<file path="src/rtl/sw_debounce_pkg.sv">
// sw_debounce_pkg: shared types, defaults and helpers for the switch debouncer
package sw_debounce_pkg;
  typedef enum logic [1:0] {LOW, CNT_UP, HIGH, CNT_DN} chan_state_t;
  localparam int DEFAULT_DB_CYCLES = 500000;
  // Index of the lowest set bit; 0 when no bit is set (callers guard on that case).
  function automatic int lsb_idx(input logic [63:0] v);
    int r;
    r = 0;
    for (int i = 63; i >= 0; i--) if (v[i]) r = i;
    return r;
  endfunction
endpackage

</file>
<file path="src/rtl/debounce_chan.sv">
// debounce_chan: one switch channel with 2-flop synchronizer, stability counter and committed level
// Ports: clk, rst (async, active-high); i_sw raw pin; o_sw_db committed level;
//        o_rise/o_fall one-cycle strobes with the commit; o_commit high in the cycle a commit is taken.
module debounce_chan
  import sw_debounce_pkg::*;
#(
  parameter int DB_CYCLES = DEFAULT_DB_CYCLES
) (
  input  logic clk,
  input  logic rst,
  input  logic i_sw,
  output logic o_sw_db,
  output logic o_rise,
  output logic o_fall,
  output logic o_commit
);
  localparam int CNT_W = $clog2(DB_CYCLES);
  logic r_s1, r_s2, r_sw_db, r_rise, r_fall;
  logic [CNT_W-1:0] r_cnt;
  chan_state_t r_state;
  logic w_done;
  assign w_done = r_cnt == CNT_W'(DB_CYCLES - 1);
  // Combinational so the top can mark the channel pending on the same edge sw_db changes.
  assign o_commit = w_done && ((r_state == CNT_UP && r_s2) || (r_state == CNT_DN && !r_s2));
  assign o_sw_db = r_sw_db;
  assign o_rise = r_rise;
  assign o_fall = r_fall;
  always_ff @(posedge clk or posedge rst) begin
    if (rst) begin
      r_s1 <= 1'b0;
      r_s2 <= 1'b0;
      r_sw_db <= 1'b0;
      r_rise <= 1'b0;
      r_fall <= 1'b0;
      r_cnt <= '0;
      r_state <= LOW;
    end else begin
      r_s1 <= i_sw;
      r_s2 <= r_s1;
      r_rise <= 1'b0;
      r_fall <= 1'b0;
      case (r_state)
        LOW: if (r_s2) begin
          r_state <= CNT_UP;
          r_cnt <= CNT_W'(1);
        end
        CNT_UP: if (!r_s2) begin
          r_state <= LOW;
          r_cnt <= '0;
        end else if (w_done) begin
          r_state <= HIGH;
          r_sw_db <= 1'b1;
          r_rise <= 1'b1;
          r_cnt <= '0;
        end else r_cnt <= r_cnt + CNT_W'(1);
        HIGH: if (!r_s2) begin
          r_state <= CNT_DN;
          r_cnt <= CNT_W'(1);
        end
        CNT_DN: if (r_s2) begin
          r_state <= HIGH;
          r_cnt <= '0;
        end else if (w_done) begin
          r_state <= LOW;
          r_sw_db <= 1'b0;
          r_fall <= 1'b1;
          r_cnt <= '0;
        end else r_cnt <= r_cnt + CNT_W'(1);
        default: r_state <= LOW;
      endcase
    end
  end
endmodule

</file>
<file path="src/rtl/sw_debounce.sv">
// sw_debounce: debounced switch levels, edge strobes and a valid/ready change-event stream
// Ports: clk, rst (async, active-high); sw raw pins; sw_db/rise/fall per channel;
//        event_valid/event_ready handshake with event_idx/event_level; overrun sticky loss flag.
module sw_debounce
  import sw_debounce_pkg::*;
#(
  parameter int WIDTH = 8,
  parameter int DB_CYCLES = DEFAULT_DB_CYCLES,
  localparam int IDX_W = (WIDTH > 1) ? $clog2(WIDTH) : 1
) (
  input  logic             clk,
  input  logic             rst,
  input  logic [WIDTH-1:0] sw,
  output logic [WIDTH-1:0] sw_db,
  output logic [WIDTH-1:0] rise,
  output logic [WIDTH-1:0] fall,
  output logic             event_valid,
  input  logic             event_ready,
  output logic [IDX_W-1:0] event_idx,
  output logic             event_level,
  output logic             overrun
);
  logic [WIDTH-1:0] w_commit, w_clear, r_pending;
  logic [IDX_W-1:0] w_sel, r_event_idx;
  logic w_load, r_event_valid, r_event_level, r_overrun;
  for (genvar i = 0; i < WIDTH; i++) begin : g_chan
    debounce_chan #(.DB_CYCLES(DB_CYCLES)) u_chan (
      .clk(clk),
      .rst(rst),
      .i_sw(sw[i]),
      .o_sw_db(sw_db[i]),
      .o_rise(rise[i]),
      .o_fall(fall[i]),
      .o_commit(w_commit[i])
    );
  end
  assign w_load = !r_event_valid || event_ready;
  assign w_sel = IDX_W'(lsb_idx(64'(r_pending)));
  assign w_clear = (w_load && |r_pending) ? WIDTH'(1) << w_sel : '0;
  assign event_valid = r_event_valid;
  assign event_idx = r_event_idx;
  assign event_level = r_event_level;
  assign overrun = r_overrun;
  always_ff @(posedge clk or posedge rst) begin
    if (rst) begin
      r_pending <= '0;
      r_event_valid <= 1'b0;
      r_event_idx <= '0;
      r_event_level <= 1'b0;
      r_overrun <= 1'b0;
    end else begin
      // A commit landing on a bit being loaded this cycle re-arms it, so the newer change is kept.
      r_pending <= (r_pending & ~w_clear) | w_commit;
      if (|(w_commit & r_pending & ~w_clear)) r_overrun <= 1'b1;
      if (w_load) begin
        r_event_valid <= |r_pending;
        if (|r_pending) begin
          r_event_idx <= w_sel;
          r_event_level <= sw_db[w_sel];
        end
      end
    end
  end
endmodule

</file>
<file path="config.mk">
export PLATFORM = ihp-sg13g2
export DESIGN_NAME = sw_debounce
export DESIGN_NICKNAME = d
export VERILOG_FILES = /design/src/rtl/sw_debounce_pkg.sv /design/src/rtl/debounce_chan.sv /design/src/rtl/sw_debounce.sv
export SDC_FILE = /design/constraint.sdc
export NUM_CORES = 1
export LEC_CHECK = 0
export BUFFER_PORTS_ARGS = -buffer_cell sg13g2_buf_1
export CELL_PAD_IN_SITES_DETAIL_PLACEMENT = 0
export CELL_PAD_IN_SITES_GLOBAL_PLACEMENT = 1
export CORE_MARGIN = 20
export CORE_UTILIZATION = 45
export DETAILED_ROUTE_END_ITERATION = 6
export PLACE_DENSITY = 0.77
export SLEW_MARGIN = 20
export SYNTH_ARGS = -nofsm -noshare
export SYNTH_HDL_FRONTEND = slang
export SYNTH_SLANG_ARGS = --single-unit
</file>
<file path="constraint.sdc">
create_clock -name clk -period 8.2 [get_ports clk]
set_input_delay 1.64 -clock clk [delete_from_list [all_inputs] [get_ports clk]]
set_output_delay 1.64 -clock clk [all_outputs]
set_load 0.02 [all_outputs]
</file>
; Yosys cells after proc, flatten, opt, wreduce, memory -nomap -nowiden
; Cells that the tools add are included.
[op_classes]
n_addsub = 8
order_cmp = 1
n_eq_ne = 96
shifts = 1
n_mux = 195
n_bitwise = 5
n_reduce_logical = 86
[ops]
columns = cell, n
row1 = $mux 19, 40
row2 = $pmux 19 s4, 8
row3 = $add 19x1->19 const B, 8
row4 = $eq 19x19->1 const B, 8
row5 = $mux 2, 48
row6 = $mux 1, 73
row7 = $ne 2x1->1 const B, 32
row8 = $pmux 2 s4, 8
row9 = $reduce_and 5->1, 8
row10 = $eq 2x2->1 const B, 16
row11 = $ne 2x2->1 const B, 16
row12 = $reduce_and 4->1, 8
row13 = $logic_and 1x1->1, 25
row14 = $and 8x8->8, 3
row15 = $mux 3, 8
row16 = $ne 3x1->1 const B, 8
row17 = $ne 3x3->1 const B, 8
row18 = $reduce_and 2->1, 9
row19 = $eq 2x1->1 const B, 8
row20 = $logic_not 2->1, 8
row21 = $pmux 1 s2, 8
row22 = $reduce_bool 2->1, 8
row23 = $reduce_or 8->1, 2
row24 = $logic_not 1->1, 9
row25 = 7 further kinds, 15
[totals]
regBits = 222
word_cells = 453

; Depth between registers and ports, before layout
; Gate-level depths: netlist (run 1).
[logic_depth]
ltp_word = 13
depth_mapped = 10

; Modules after synthesis
; A second synthesis (run 1) with hierarchy kept.
[hier_totals]
hier_cells = 1235
area_unflattened_um2 = 20620.3
[by_module_without_submodules]
columns = module, n_inst, cells_per_inst, area_per_inst_um2, seq_area_each_um2
row1 = debounce_chan at g_chan[0].u_chan ..., 5, 135, 2318.8, 1273.7
row2 = debounce_chan at g_chan[6].u_chan, 1, 167, 2601.7, 1273.7
row3 = debounce_chan at g_chan[5].u_chan, 1, 163, 2585.3, 1273.7
row4 = debounce_chan at g_chan[7].u_chan, 1, 146, 2405.9, 1273.7
row5 = sw_debounce, 1, 84, 1433.3, 685.8

; Least setup slack after synthesis (run 1)
; No wires, ideal clock.
[synth_timing]
path_kind = input-to-reg
from = input event_ready
to = register r_overrun, in the netlist overrun
setup_time_ns = 0.133
arrival_time_ns = 2.277
required_ns = 8.067
slack_ns = 5.789
path_stages = 6
n_path_buf = 1
path_cell_list = nor2b_1 > buf_1 > nor4_2 > nor2_1 > a221oi_1 > nand4_1
[synth_between]
elab_chain_cells = 6
[synth_rtl]
columns = element, line_no
row1 = start: declaration, sw_debounce.sv:18  ; input logic event_ready,
row2 = $logic_or 1x1->1, sw_debounce.sv:37  ; assign w_load = !r_event_valid || event_ready;
row3 = $logic_and 1x1->1, sw_debounce.sv:39  ; assign w_clear = (w_load && |r_pending) ? WIDTH'(1) << w_sel : '0;
row4 = $mux 8, sw_debounce.sv:39
row5 = $not 8->8, sw_debounce.sv:54  ; if (|(w_commit & r_pending & ~w_clear)) r_overrun <= 1'b1;
row6 = $and 8x8->8, sw_debounce.sv:54
row7 = $reduce_or 8->1, sw_debounce.sv:54
row8 = end signal: assignment, sw_debounce.sv:50  ; r_overrun <= 1'b0;
row9 = end signal: assignment, sw_debounce.sv:54
row10 = end: declaration, sw_debounce.sv:25  ; logic w_load, r_event_valid, r_event_level, r_overrun;
; Every way passes these cells.
; A chain may end at the register's enable or synchronous reset.

==> key figures, run 1 <==
Routing
  • Routed length per placed instance: about 25 microns
  • Total Routed Length: 35.6 mm
  • Router iterations before antenna repair: 4
  • Vias: around 9500
  • Metal4 WL: 569 microns
  • Metal2 wire length: just under 20 mm
  • Vias per std cell: roughly 6.7
  • # DRC: 0
  • Metal3 WL post-DR: between 15 and 20 mm
  • Initial drt markers: 506
  • Routed Antenna Nets: 0

Layout
  • # nets final: 1434
  • Final instance area: ~23000 sq um
  • Layout area overhead: 4.65%
  • N_diodes: 0
  • Cell Count, Final, Fillers Out: 1422
  • Layout cell share with drive strength beyond 1: 3.59%

Die
  • Die area: slightly below 70000 sq um
  • Initial Util: 46.3%
  • Core area: 47700 sq um
  • Tap Count: 0
  • Die height: 262 microns
  • Row Count: 57
  • Die extent in x: approximately 260 microns
  • Ports: 41

Min path
  • Hold Crit Class: flip-flop to flip-flop
  • Hold_sp: g_chan[3].u_chan.r_s1$_DFF_PP0_

Logic synthesis
  • Most common flop cell mapped by yosys: dfrbpq_1
  • Mapped Cells: 1426
  • Ys Warns: 1
  • Synth Register Bits: about 220
  • Mapped cell area: 22100 sq um
  • Post-synthesis cell type count: 32
  • Syn_area_per_cell: 15.5 sq um
  • Syn_nets: 1437
  • Sequential fraction of the synthesis area: 49.2%

Clock tree
  • Hold buffer count at CTS: 0
  • Clock sink total: 222
  • Clock Latency Late Sink: 0.30 ns
  • Post CTS Setup Buffer Count: 0
  • CTS tree: done
  • H-tree Lvls: 2
  • CTS buffer count: 33
  • Clk root buf: buf_8
  • Post_cts resized: 0
  • Clock Pin Slew Worst Setup and Hold Paths: 0.03 ns
  • Clock buffer depth: 3

GRT
  • Total grt overflow: 0
  • Global-route wire length before repair: roughly 58 mm
  • Vias in the first global route: 9468
  • Total track usage: 6.79%
  • Largest net degree at the start of global routing: 9
  • Antenna violations before repair: 0

Power
  • P_leak: around 1600 nW
  • VDD IR max: 1.46 mV
  • P per Cell Area: 105 nW/um^2
  • Total chip power: about 2.4 mW

Timing
  • Setup TNS: 0 ns
  • Slew headroom: 81.1%
  • Max Clk Rate: 0.339 GHz
  • Hold Vio Cnt, Final: 0
  • Final period utilization: 36.0%
  • Min cycle time layout: 2.95 ns
  • Clock skew: around 0.012 ns
  • Worst Max-Slew Pin Slew: 0.473 ns
  • Final setup margin: between 5 and 6 ns
  • Final setup fails: 0
  • Slew Viols, Final: 0
  • Max-fanout violation count: 0
  • RSZ-0062 raised after global routing: false

Critical path
  • Arrival time worst endpoint: 3.07 ns
  • Critical Path Max Stage Delay: 0.26 ns
  • Crit start category: input pin
  • Required time of the critical path: 8.32 ns
  • Worst setup path category: input pin to async pin
  • CP max stage cell: buf_1
  • Most frequent CP cell: buf_1
  • Sequence of cells on the critical path: buf_1 -> inv_1 -> buf_1 -> buf_1 -> buf_1 -> buf_1 -> buf_1 -> buf_1
  • Crit-path max FO: 8
  • CP Capture Type: async pin
  • Register-to-Register Setup Slack: 6.37 ns
  • Worst path bufs/invs: 8
  • Critical Path Start: rst
  • Crit-path leading delay family: buffers and inverters
  • R2R Path Start: g_chan[0].u_chan.r_cnt[1]$_DFFE_PP0P_

Run status
  • Status: finished clean

Flow run
  • Max-Cap Viols: 0

Placement
  • RePlAce Congestion: 0.469
  • Placed Area: 21700 sq um
  • Port bufs: 40
  • HPWL Detailed: roughly 26 mm
  • Placed cell count: 1388
  • Placement Setup Slack: 4.88 ns
==> metrics by stage <==
| stage | hold slack [ns] | utilization, % |
|---|---|---|
| after floorplan | 0.184 | - |
| after global placement | 0.184 | 45.6 |
| after detailed placement | 0.184 | 45.6 |
| after CTS | 0.192 | 48.5 |
| after global routing | 0.194 | 48.5 |
| final | 0.186 | 48.5 |
==> cells in the mapped netlist (all sizes together), types with 14 or more instances <==
master | n | share of area (%)
a21o | 27 | 1.6
a21oi | 84 | 3.5
a22oi | 24 | 1.2
and2 | 33 | 1.4
and4 | 18 | 1.2
buf | 163 | 5.8
dfrbpq | 222 | 49
inv | 82 | 2.0
nand2 | 116 | 3.8
nand2b | 29 | 1.2
nand3 | 105 | 4.3
nand3b | 17 | 0.98
nand4 | 66 | 3.3
nor2 | 88 | 2.9
nor3 | 36 | 1.5
nor4 | 43 | 2.7
o21ai | 148 | 6.1
or2 | 14 | 0.58
xnor2 | 23 | 1.5
xor2 | 32 | 2.1
==> cell usage in the layout (no fill, tap or decap), types with 29 or more instances in the layout <==
cell and count:
nor3_1 35, xor2_1 32, nand3_1 105, nand4_1 66, nor4_1 31, nor2_1 88, and2_1 33, nand2b_1 29
nand2_1 116, dfrbpq_1 222, inv_1 82, a21oi_1 80, o21ai_1 148, buf_1 125
==> sequential cells by signal, indices dropped and copies added, names as in the netlist, 3 cells and up <==
name                   count
g_chan.u_chan.r_state     16
g_chan.u_chan.r_s1         8
g_chan.u_chan.r_s2         8
event_idx                  3
g_chan.u_chan.o_fall       8
g_chan.u_chan.o_rise       8
g_chan.u_chan.r_cnt      152
g_chan.u_chan.o_sw_db      8
r_pending                  8
==> final timing paths <==
| kind | to | cells past startpoint |
|---|---|---|
| worst max-delay path | g_chan[7].u_chan.r_s2$_DFF_PP0_ | 8 |
| worst min-delay path | g_chan[3].u_chan.r_s2$_DFF_PP0_ | 0 |
| worst min register to register | g_chan[3].u_chan.r_s2$_DFF_PP0_ | 0 |
| max in group clk | sw_db[3] | 1 |
| min in group asynchronous | g_chan[5].u_chan.o_rise$_DFF_PP0_ | 2 |
| worst max register to register | g_chan[0].u_chan.r_cnt[15]$_DFFE_PP0P_ | 5 |
==> routing by layer <==
layer	GRT usage, %	vias to the layer above	share of wire [%]
Metal2	17.0	4280	54
Metal5	0	-	0
Metal3	10.8	106	44
Metal4	0	0	1.6
Metal1	-	5073	-
==> where the power goes <==
group          total [mW]  switching (mW)  internal, mW
clock network       0.836           0.296         0.538
logic              0.0803          0.0552        0.0250
registers            1.51          0.0189          1.49
total                2.43           0.370          2.06
==> logic make-up after synthesis <==
| logic type | count (synthesis) | synth area share [%] |
|---|---|---|
| xor+xnor | 55 | 3.61 |
| buf+inv | 245 | 7.80 |
| mux | 4 | 0.329 |
| simple gates | 613 | 26.4 |
| compound gates | 287 | 12.6 |
| flops | 222 | 49.2 |
==> worst reg2reg max path, stage delays in order (launching register included) <==
cell and delay [ns]:
dfrbpq_1 0.25, nand4_1 0.37, nor3_1 0.30, nand4_1 0.46, nand2_1 0.21, a21oi_1 0.11
==> layout make-up <==
class                   count  area, sq um
clock buffers              33         1390
clock inverters             1         7.26
fillers                  2776        24600
inverters                  82          446
multi-input cells         959         9490
flip-flops and latches    222        10900
repair buffers            125          907
Power figures use the tool's default switching activity.
==> run 2, diff against run 1 <==
clock period = 2.8 ns   (was 8.2 ns; I/O delays follow)
==> run 2 against run 1 <==
Effect of this change:
- design area increased by 0.19%
- global-route usage down 0.11 points
- cell count rose by 0.35%
- clock power rose to 2.9 times the previous value
- highest routed layer is now Metal5
- largest cell class unchanged
- clock-buffer cell count stayed put
==> key figures, run 2 (synthesis results as in run 1) <==
Critical path
  • Arrival time worst endpoint: 1.90 ns (-1.17 ns)
  • CP Capture Type: flip-flop
  • Required time of the critical path: 2.97 ns (-5.35 ns)
  • Crit-path max FO: 7 (-1)
  • Critical Path Start: g_chan[0].u_chan.r_cnt[1]$_DFFE_PP0P_
  • Crit start category: flip-flop
  • Worst setup path category: flip-flop to flip-flop
  • R2R Path Start: g_chan[0].u_chan.r_cnt[1]$_DFFE_PP0P_

Timing
  • Worst Max-Slew Pin Slew: 0.501 ns (+0.0275 ns)
  • Max-fanout violation count: 0 (unchanged)
  • Final hold slack: 0.191 ns (+0.00514 ns)
  • Min cycle time layout: between 1.5 and 2 ns
  • Slew headroom: 80.0% (-1.1 points)
  • Hold Vio Cnt, Final: 0 (unchanged)
  • Clock skew: 0.00763 ns (-0.00438 ns)
  • Max Clk Rate: 0.576 GHz
  • RSZ-0062 raised after global routing: false
  • Final period utilization: a little over 60%
  • Setup TNS: 0 ns (unchanged)
  • Slew Viols, Final: 0 (unchanged)
  • Final setup fails: 0 (unchanged)

Power
  • VDD IR max: 4.64 mV (+220%)
  • Switching pwr: 1.10 mW (+200%)
  • Switching share of power: 15.4% (+0.20 points)
  • P per Cell Area: 308 nW/um^2 (+190%)
  • Clk pwr share: 34.6% (+0.2 points)
  • P_leak: 1640 nW (+0.29%)
  • Flop pwr share: 62.1% (-0.2 points)
  • Combinational power share: 3.4% (about the same)
  • Pint: 6.02 mW (+190%)

GRT
  • Total grt overflow: 0 (unchanged)
  • Vias in the first global route: 9545 (+0.81%)
  • Global-route wire length before repair: 57.8 mm (-1.1%)
  • Antenna violations before repair: 0 (unchanged)
  • Total track usage: 6.69% (-0.11 points)
  • Largest net degree at the start of global routing: 9 (unchanged)

Die
  • Die extent in x: 262 microns (unchanged)
  • Ports: 41 (unchanged)
  • Core area: 47700 sq um (unchanged)
  • Tap Count: 0 (unchanged)
  • Row Count: 57 (unchanged)
  • Die height: 262 microns (unchanged)
  • Die area: 68400 sq um (unchanged)
  • Initial Util: 46.3% (unchanged)

Clock tree
  • Clock Pin Slew Worst Setup and Hold Paths: 0.03 ns (about the same)
  • Clock buffer depth: 3 (unchanged)
  • Clk root buf: buf_8
  • Post_cts resized: 0 (unchanged)
  • CTS buffer count: 33 (unchanged)
  • Post CTS Setup Buffer Count: 0 (unchanged)
  • Clock sink total: 222 (unchanged)
  • H-tree Lvls: 2 (unchanged)
  • CTS tree: done
  • Clock Latency Late Sink: 0.30 ns (about the same)
  • Hold buffer count at CTS: 0 (unchanged)

Layout
  • Top reg by flops: g_chan.u_chan.r_cnt
  • N_diodes: 0 (unchanged)
  • Cell Count, Final, Fillers Out: 1427 (+0.35%)
  • Layout area overhead: 4.85%
  • Largest registers: g_chan.u_chan.r_cnt x152, g_chan.u_chan.r_state x16
  • # nets final: 1439 (+0.35%)
  • Most frequent cells in the layout: dfrbpq_1 (222), o21ai_1 (148), buf_1 (127)
  • Most common cell after layout, fill and taps aside: dfrbpq_1
  • Layout cell share with drive strength beyond 1: 3.85% (+0.27 points)
  • Max reg flops: 152 (unchanged)

Routing
  • Vias: 9618 (+1.7%)
  • Metal2 wire length: 19.1 mm (-0.89%)
  • Total Routed Length: 35.4 mm (-0.57%)
  • Metal4 WL: 675 microns (+19%)
  • Router iterations before antenna repair: 4 (unchanged)
  • Routed length per placed instance: 24.8 microns (-0.92%)
  • Routed Antenna Nets: 0 (unchanged)
  • # DRC: 0 (unchanged)
  • Metal3 WL post-DR: 15.6 mm (-0.95%)
  • Vias per std cell: 6.74 (+1.3%)
  • Initial drt markers: 405 (-20%)

Placement
  • HPWL Detailed: 26.4 mm (-0.20%)
  • Port bufs: 40 (unchanged)
  • RePlAce Congestion: 0.474 (+1.1%)
  • Placed cell count: 1393 (+0.36%)

Flow run
  • Max-Cap Viols: 0 (unchanged)

Run status
  • Status: finished clean

Min path
  • Hold Crit Class: flip-flop to flip-flop
  • Hold_sp: g_chan[1].u_chan.r_s1$_DFF_PP0_
-- run 2: final timing paths --
check	end	slack [ns]	cells after the start
worst max-delay path	g_chan[0].u_chan.r_cnt[16]$_DFFE_PP0P_	1.06	5
worst min-delay path	g_chan[1].u_chan.r_s2$_DFF_PP0_	0.19	0
worst max register to register	g_chan[0].u_chan.r_cnt[16]$_DFFE_PP0P_	1.06	5
worst min register to register	g_chan[1].u_chan.r_s2$_DFF_PP0_	0.19	0
max in group asynchronous	g_chan[1].u_chan.r_cnt[2]$_DFFE_PP0P_	1.51	6
min in group asynchronous	g_chan[4].u_chan.r_s1$_DFF_PP0_	0.60	3
-- run 2: metrics by stage --
stage	setup slack (ns)	area, sq um	util [%]	total power, mW
detailed placement	1.07	21800	45.6	4.70
global placement	1.16	21800	45.6	4.70
CTS	1.06	23200	48.6	7.16
floorplan	0.127	22100	-	4.65
global route	0.859	23200	48.6	7.30
finish	1.06	23200	48.6	7.12
-- run 2: cell type report --
| cell class | instances | area [sq um] |
|---|---|---|
| Inverter | 82 | 448 |
| Fill cell | 2771 | 24500 |
| Clock inverter | 1 | 7.26 |
| Multi-Input combinational cell | 959 | 9490 |
| Clock buffer | 33 | 1390 |
| Timing Repair Buffer | 130 | 949 |
| Sequential cell | 222 | 10900 |
-- run 2: worst max-delay path, cell delays in order, from the launching register on --
cell and delay, ns:
dfrbpq_1 0.24, nand4_1 0.34, nor3_1 0.28, nand4_1 0.44, nand2_1 0.21, a21oi_1 0.09
-- run 2: power groups by stage --
| stage | clock (mW) | sequential (mW) | combinational (mW) |
|---|---|---|---|
| 6_report | 2.46 | 4.42 | 0.239 |
| 2_1_floorplan | 0 | 4.45 | 0.193 |
| 3_5_place_dp | 0 | 4.46 | 0.242 |
| 4_1_cts | 2.49 | 4.42 | 0.242 |
| 5_1_grt | 2.61 | 4.43 | 0.269 |
| 3_3_place_gp | 0 | 4.46 | 0.239 |
-- run 2: metal layers --
layer / track usage, % / share of wire [%]
Metal5: 0 / 0.028
Metal4: 0.151 / 1.9
Metal3: 10.8 / 44
Metal2: 16.4 / 54
==> run 3, diff against run 2 <==
PLACE_DENSITY = 0.8   (was 0.77)
clock period = 1.4 ns   (was 2.8 ns; I/O delays follow)
==> run 3 against run 2 <==
Effect of this change:
- via count grew 3.8%
- power rose by 100%
- flip-flop and latch count stayed put
- register-to-register slack got worse by 1.0 ns
- clock skew is essentially flat
- critical path depth increased by 1
- clock power increased by 100%
- die area is the same
- worst hold slack worse by 0.14 ns
- wire length increased by 5.4%
- combinational power increased by 120%
==> key figures, run 3 (synthesis results as in run 1) <==
Layout
  • Layout area overhead: 8.45%
  • Cell Count, Final, Fillers Out: 1518 (+6.4%)
  • Top reg by flops: g_chan.u_chan.r_cnt
  • Most frequent cells in the layout: dfrbpq_1 (221), buf_1 (185), o21ai_1 (148)
  • # nets final: 1530 (+6.3%)
  • Most common cell after layout, fill and taps aside: dfrbpq_1
  • Layout cell share with drive strength beyond 1: 5.99% (+2.1 points)
  • N_diodes: 0 (unchanged)
  • Fill count: 2741 (-1.1%)
  • Max reg flops: 152 (unchanged)
  • Final instance area: 24000 sq um (+3.4%)
  • Largest registers: g_chan.u_chan.r_cnt x152, g_chan.u_chan.r_state x16

Critical path
  • Register-to-Register Setup Slack: 0.03 ns (-1.04 ns)
  • Arrival time worst endpoint: 1.56 ns (-0.34 ns)
  • R2r worst-path depth: 6 (+1)
  • Crit-path max FO: 6 (-1)
  • Crit start category: flip-flop
  • R2R Path Start: g_chan[3].u_chan.r_cnt[1]$_DFFE_PP0P_
  • Required time of the critical path: 1.59 ns (-1.38 ns)
  • Critical R2R Capture: g_chan[3].u_chan.o_sw_db$_DFFE_PP0P_
  • Worst setup path category: flip-flop to flip-flop
  • Critical Path Start: g_chan[3].u_chan.r_cnt[1]$_DFFE_PP0P_
  • CP Capture Point: g_chan[3].u_chan.o_sw_db$_DFFE_PP0P_
  • CP Capture Type: flip-flop

Routing
  • Initial drt markers: 578 (+43%)
  • Routed length per placed instance: 24.6 microns (-0.93%)
  • Routed Antenna Nets: 0 (unchanged)
  • Vias: 9985 (+3.8%)
  • Vias per std cell: 6.58 (-2.4%)
  • Router iterations before antenna repair: 6 (+2)
  • Total Routed Length: 37.3 mm (+5.4%)
  • # DRC: 0 (unchanged)

Placement
  • Port bufs: 40 (unchanged)
  • HPWL Detailed: 28.1 mm (+6.3%)
  • RePlAce Congestion: 0.471 (-0.57%)
  • Placed cell count: 1470 (+5.5%)
  • Placement Setup Slack: 0.0654 ns (-1.01 ns)
  • Placed Area: 22400 sq um (+3.0%)

Timing
  • Max Clk Rate: 0.729 GHz (+26%)
  • Max-fanout violation count: 0 (unchanged)
  • Slew headroom: 86.8% (+6.8 points)
  • Final setup fails: 0 (unchanged)
  • Final setup margin: 0.0277 ns (-1.04 ns)
  • Worst Max-Slew Pin Slew: 0.330 ns (-0.170 ns)
  • Clock skew: 0.00788 ns (+0.000251 ns)
  • Min cycle time layout: 1.37 ns (-0.363 ns)
  • Final hold slack: 0.0560 ns (-0.135 ns)
  • Final period utilization: 98.0% (+36 points)
  • Slew Viols, Final: 0 (unchanged)
  • Hold Vio Cnt, Final: 0 (unchanged)

Die
  • Die height: 262 microns (unchanged)
  • Core area: 47700 sq um (unchanged)
  • Die area: 68400 sq um (unchanged)
  • Die extent in x: 262 microns (unchanged)
  • Initial Util: 46.3% (unchanged)
  • Row Count: 57 (unchanged)
  • Tap Count: 0 (unchanged)
  • Ports: 41 (unchanged)

GRT
  • Total grt overflow: 0 (unchanged)
  • Vias in the first global route: 9911 (+3.8%)
  • Routing usage on Metal3: 11.2% (+0.47 points)
  • Global-route wire length before repair: 60.8 mm (+5.3%)
  • Antenna violations before repair: 0 (unchanged)
  • Grt Metal4 use: 0% (-0.15 points)
  • Metal2 Usage GRT: 17.8% (+1.3 points)
  • GRT busiest layer: Metal2
  • Total track usage: 7.07% (+0.39 points)
  • Largest net degree at the start of global routing: 9 (unchanged)

Min path
  • Hold Crit Class: input pin to flip-flop

Clock tree
  • Clock Latency Late Sink: 0.30 ns (about the same)
  • Hold buffer count at CTS: 0 (unchanged)
  • Clk root buf: buf_8
  • H-tree Lvls: 2 (unchanged)
  • Clock Pin Slew Worst Setup and Hold Paths: 0.03 ns (about the same)
  • CTS buffer count: 33 (unchanged)
  • Clock buffer depth: 3 (unchanged)
  • CTS tree: done
  • Clock sink total: 222 (unchanged)

Power
  • Total chip power: 14.3 mW (+100%)
  • P_leak: 1590 nW (-2.7%)
  • VDD IR max: 15.9 mV (+240%)
  • P per Cell Area: 597 nW/um^2 (+94%)

Flow run
  • Max-Cap Viols: 0 (unchanged)

Run status
  • Status: finished clean
-- run 3: cell types whose count changed in the layout (fill, tap and decap cells not counted), sizes merged --
cell  change
buf      +91
-- run 3: area by class of cell --
| class | instances | area (sq um) | area share [%] |
|---|---|---|---|
| Clock buffer | 33 | 1390 | 5.79 |
| Clock inverter | 1 | 7.26 | 0.0303 |
| Inverter | 82 | 459 | 1.92 |
| Multi-Input combinational cell | 959 | 9510 | 39.7 |
| Sequential cell | 222 | 10900 | 45.4 |
| Timing Repair Buffer | 221 | 1710 | 7.16 |
-- run 3: worst min-delay path by stage --
stage | from | end | slack, ns | cells past startpoint
2_1_floorplan | g_chan[0].u_chan.r_s1$_DFF_PP0_ | g_chan[0].u_chan.r_s2$_DFF_PP0_ | 0.18 | 0
3_3_place_gp | g_chan[1].u_chan.r_s1$_DFF_PP0_ | g_chan[1].u_chan.r_s2$_DFF_PP0_ | 0.19 | 0
3_5_place_dp | g_chan[1].u_chan.r_s1$_DFF_PP0_ | g_chan[1].u_chan.r_s2$_DFF_PP0_ | 0.19 | 0
4_1_cts | sw[3] | g_chan[3].u_chan.r_s1$_DFF_PP0_ | 0.03 | 1
5_1_grt | sw[3] | g_chan[3].u_chan.r_s1$_DFF_PP0_ | 0.01 | 1
6_report | sw[3] | g_chan[3].u_chan.r_s1$_DFF_PP0_ | 0.06 | 1
-- run 3: per-layer routing --
metal / vias up / wire length [microns]
Metal1: 5274 / -
Metal2: 4553 / 20400
Metal3: 156 / 16200
Metal4: 2 / 647
Metal5: - / 11
-- run 3: what timing repair did --
item,in CTS,in global routing
endpoints found under the setup margin,0,36
gates resized for setup,0,6
hold endpoints to repair,0,0
setup buffers,0,14
-- run 3: critical path, stage by stage, from the launching register on --
cell and delay [ns]:
dfrbpq_1 0.23, and4_1 0.23, nand4_1 0.18, nor4_2 0.22, buf_1 0.17, a21o_1 0.13, a21o_1 0.10
-- run 3: stage by stage --
stage,TNS (ns),utilization (%)
CTS,0,50.0
floorplan,0,-
finish,0,50.2
global route,-0.0454,50.2
detailed placement,0,47.0
global placement,0,47.0
-- run 3: where the power goes --
group          switching [mW]  internal, mW  total [mW]
Clock                    1.78          3.15        4.94
Sequential              0.110          8.74        8.85
Combinational           0.346         0.179       0.526
Total                    2.24          12.1        14.3
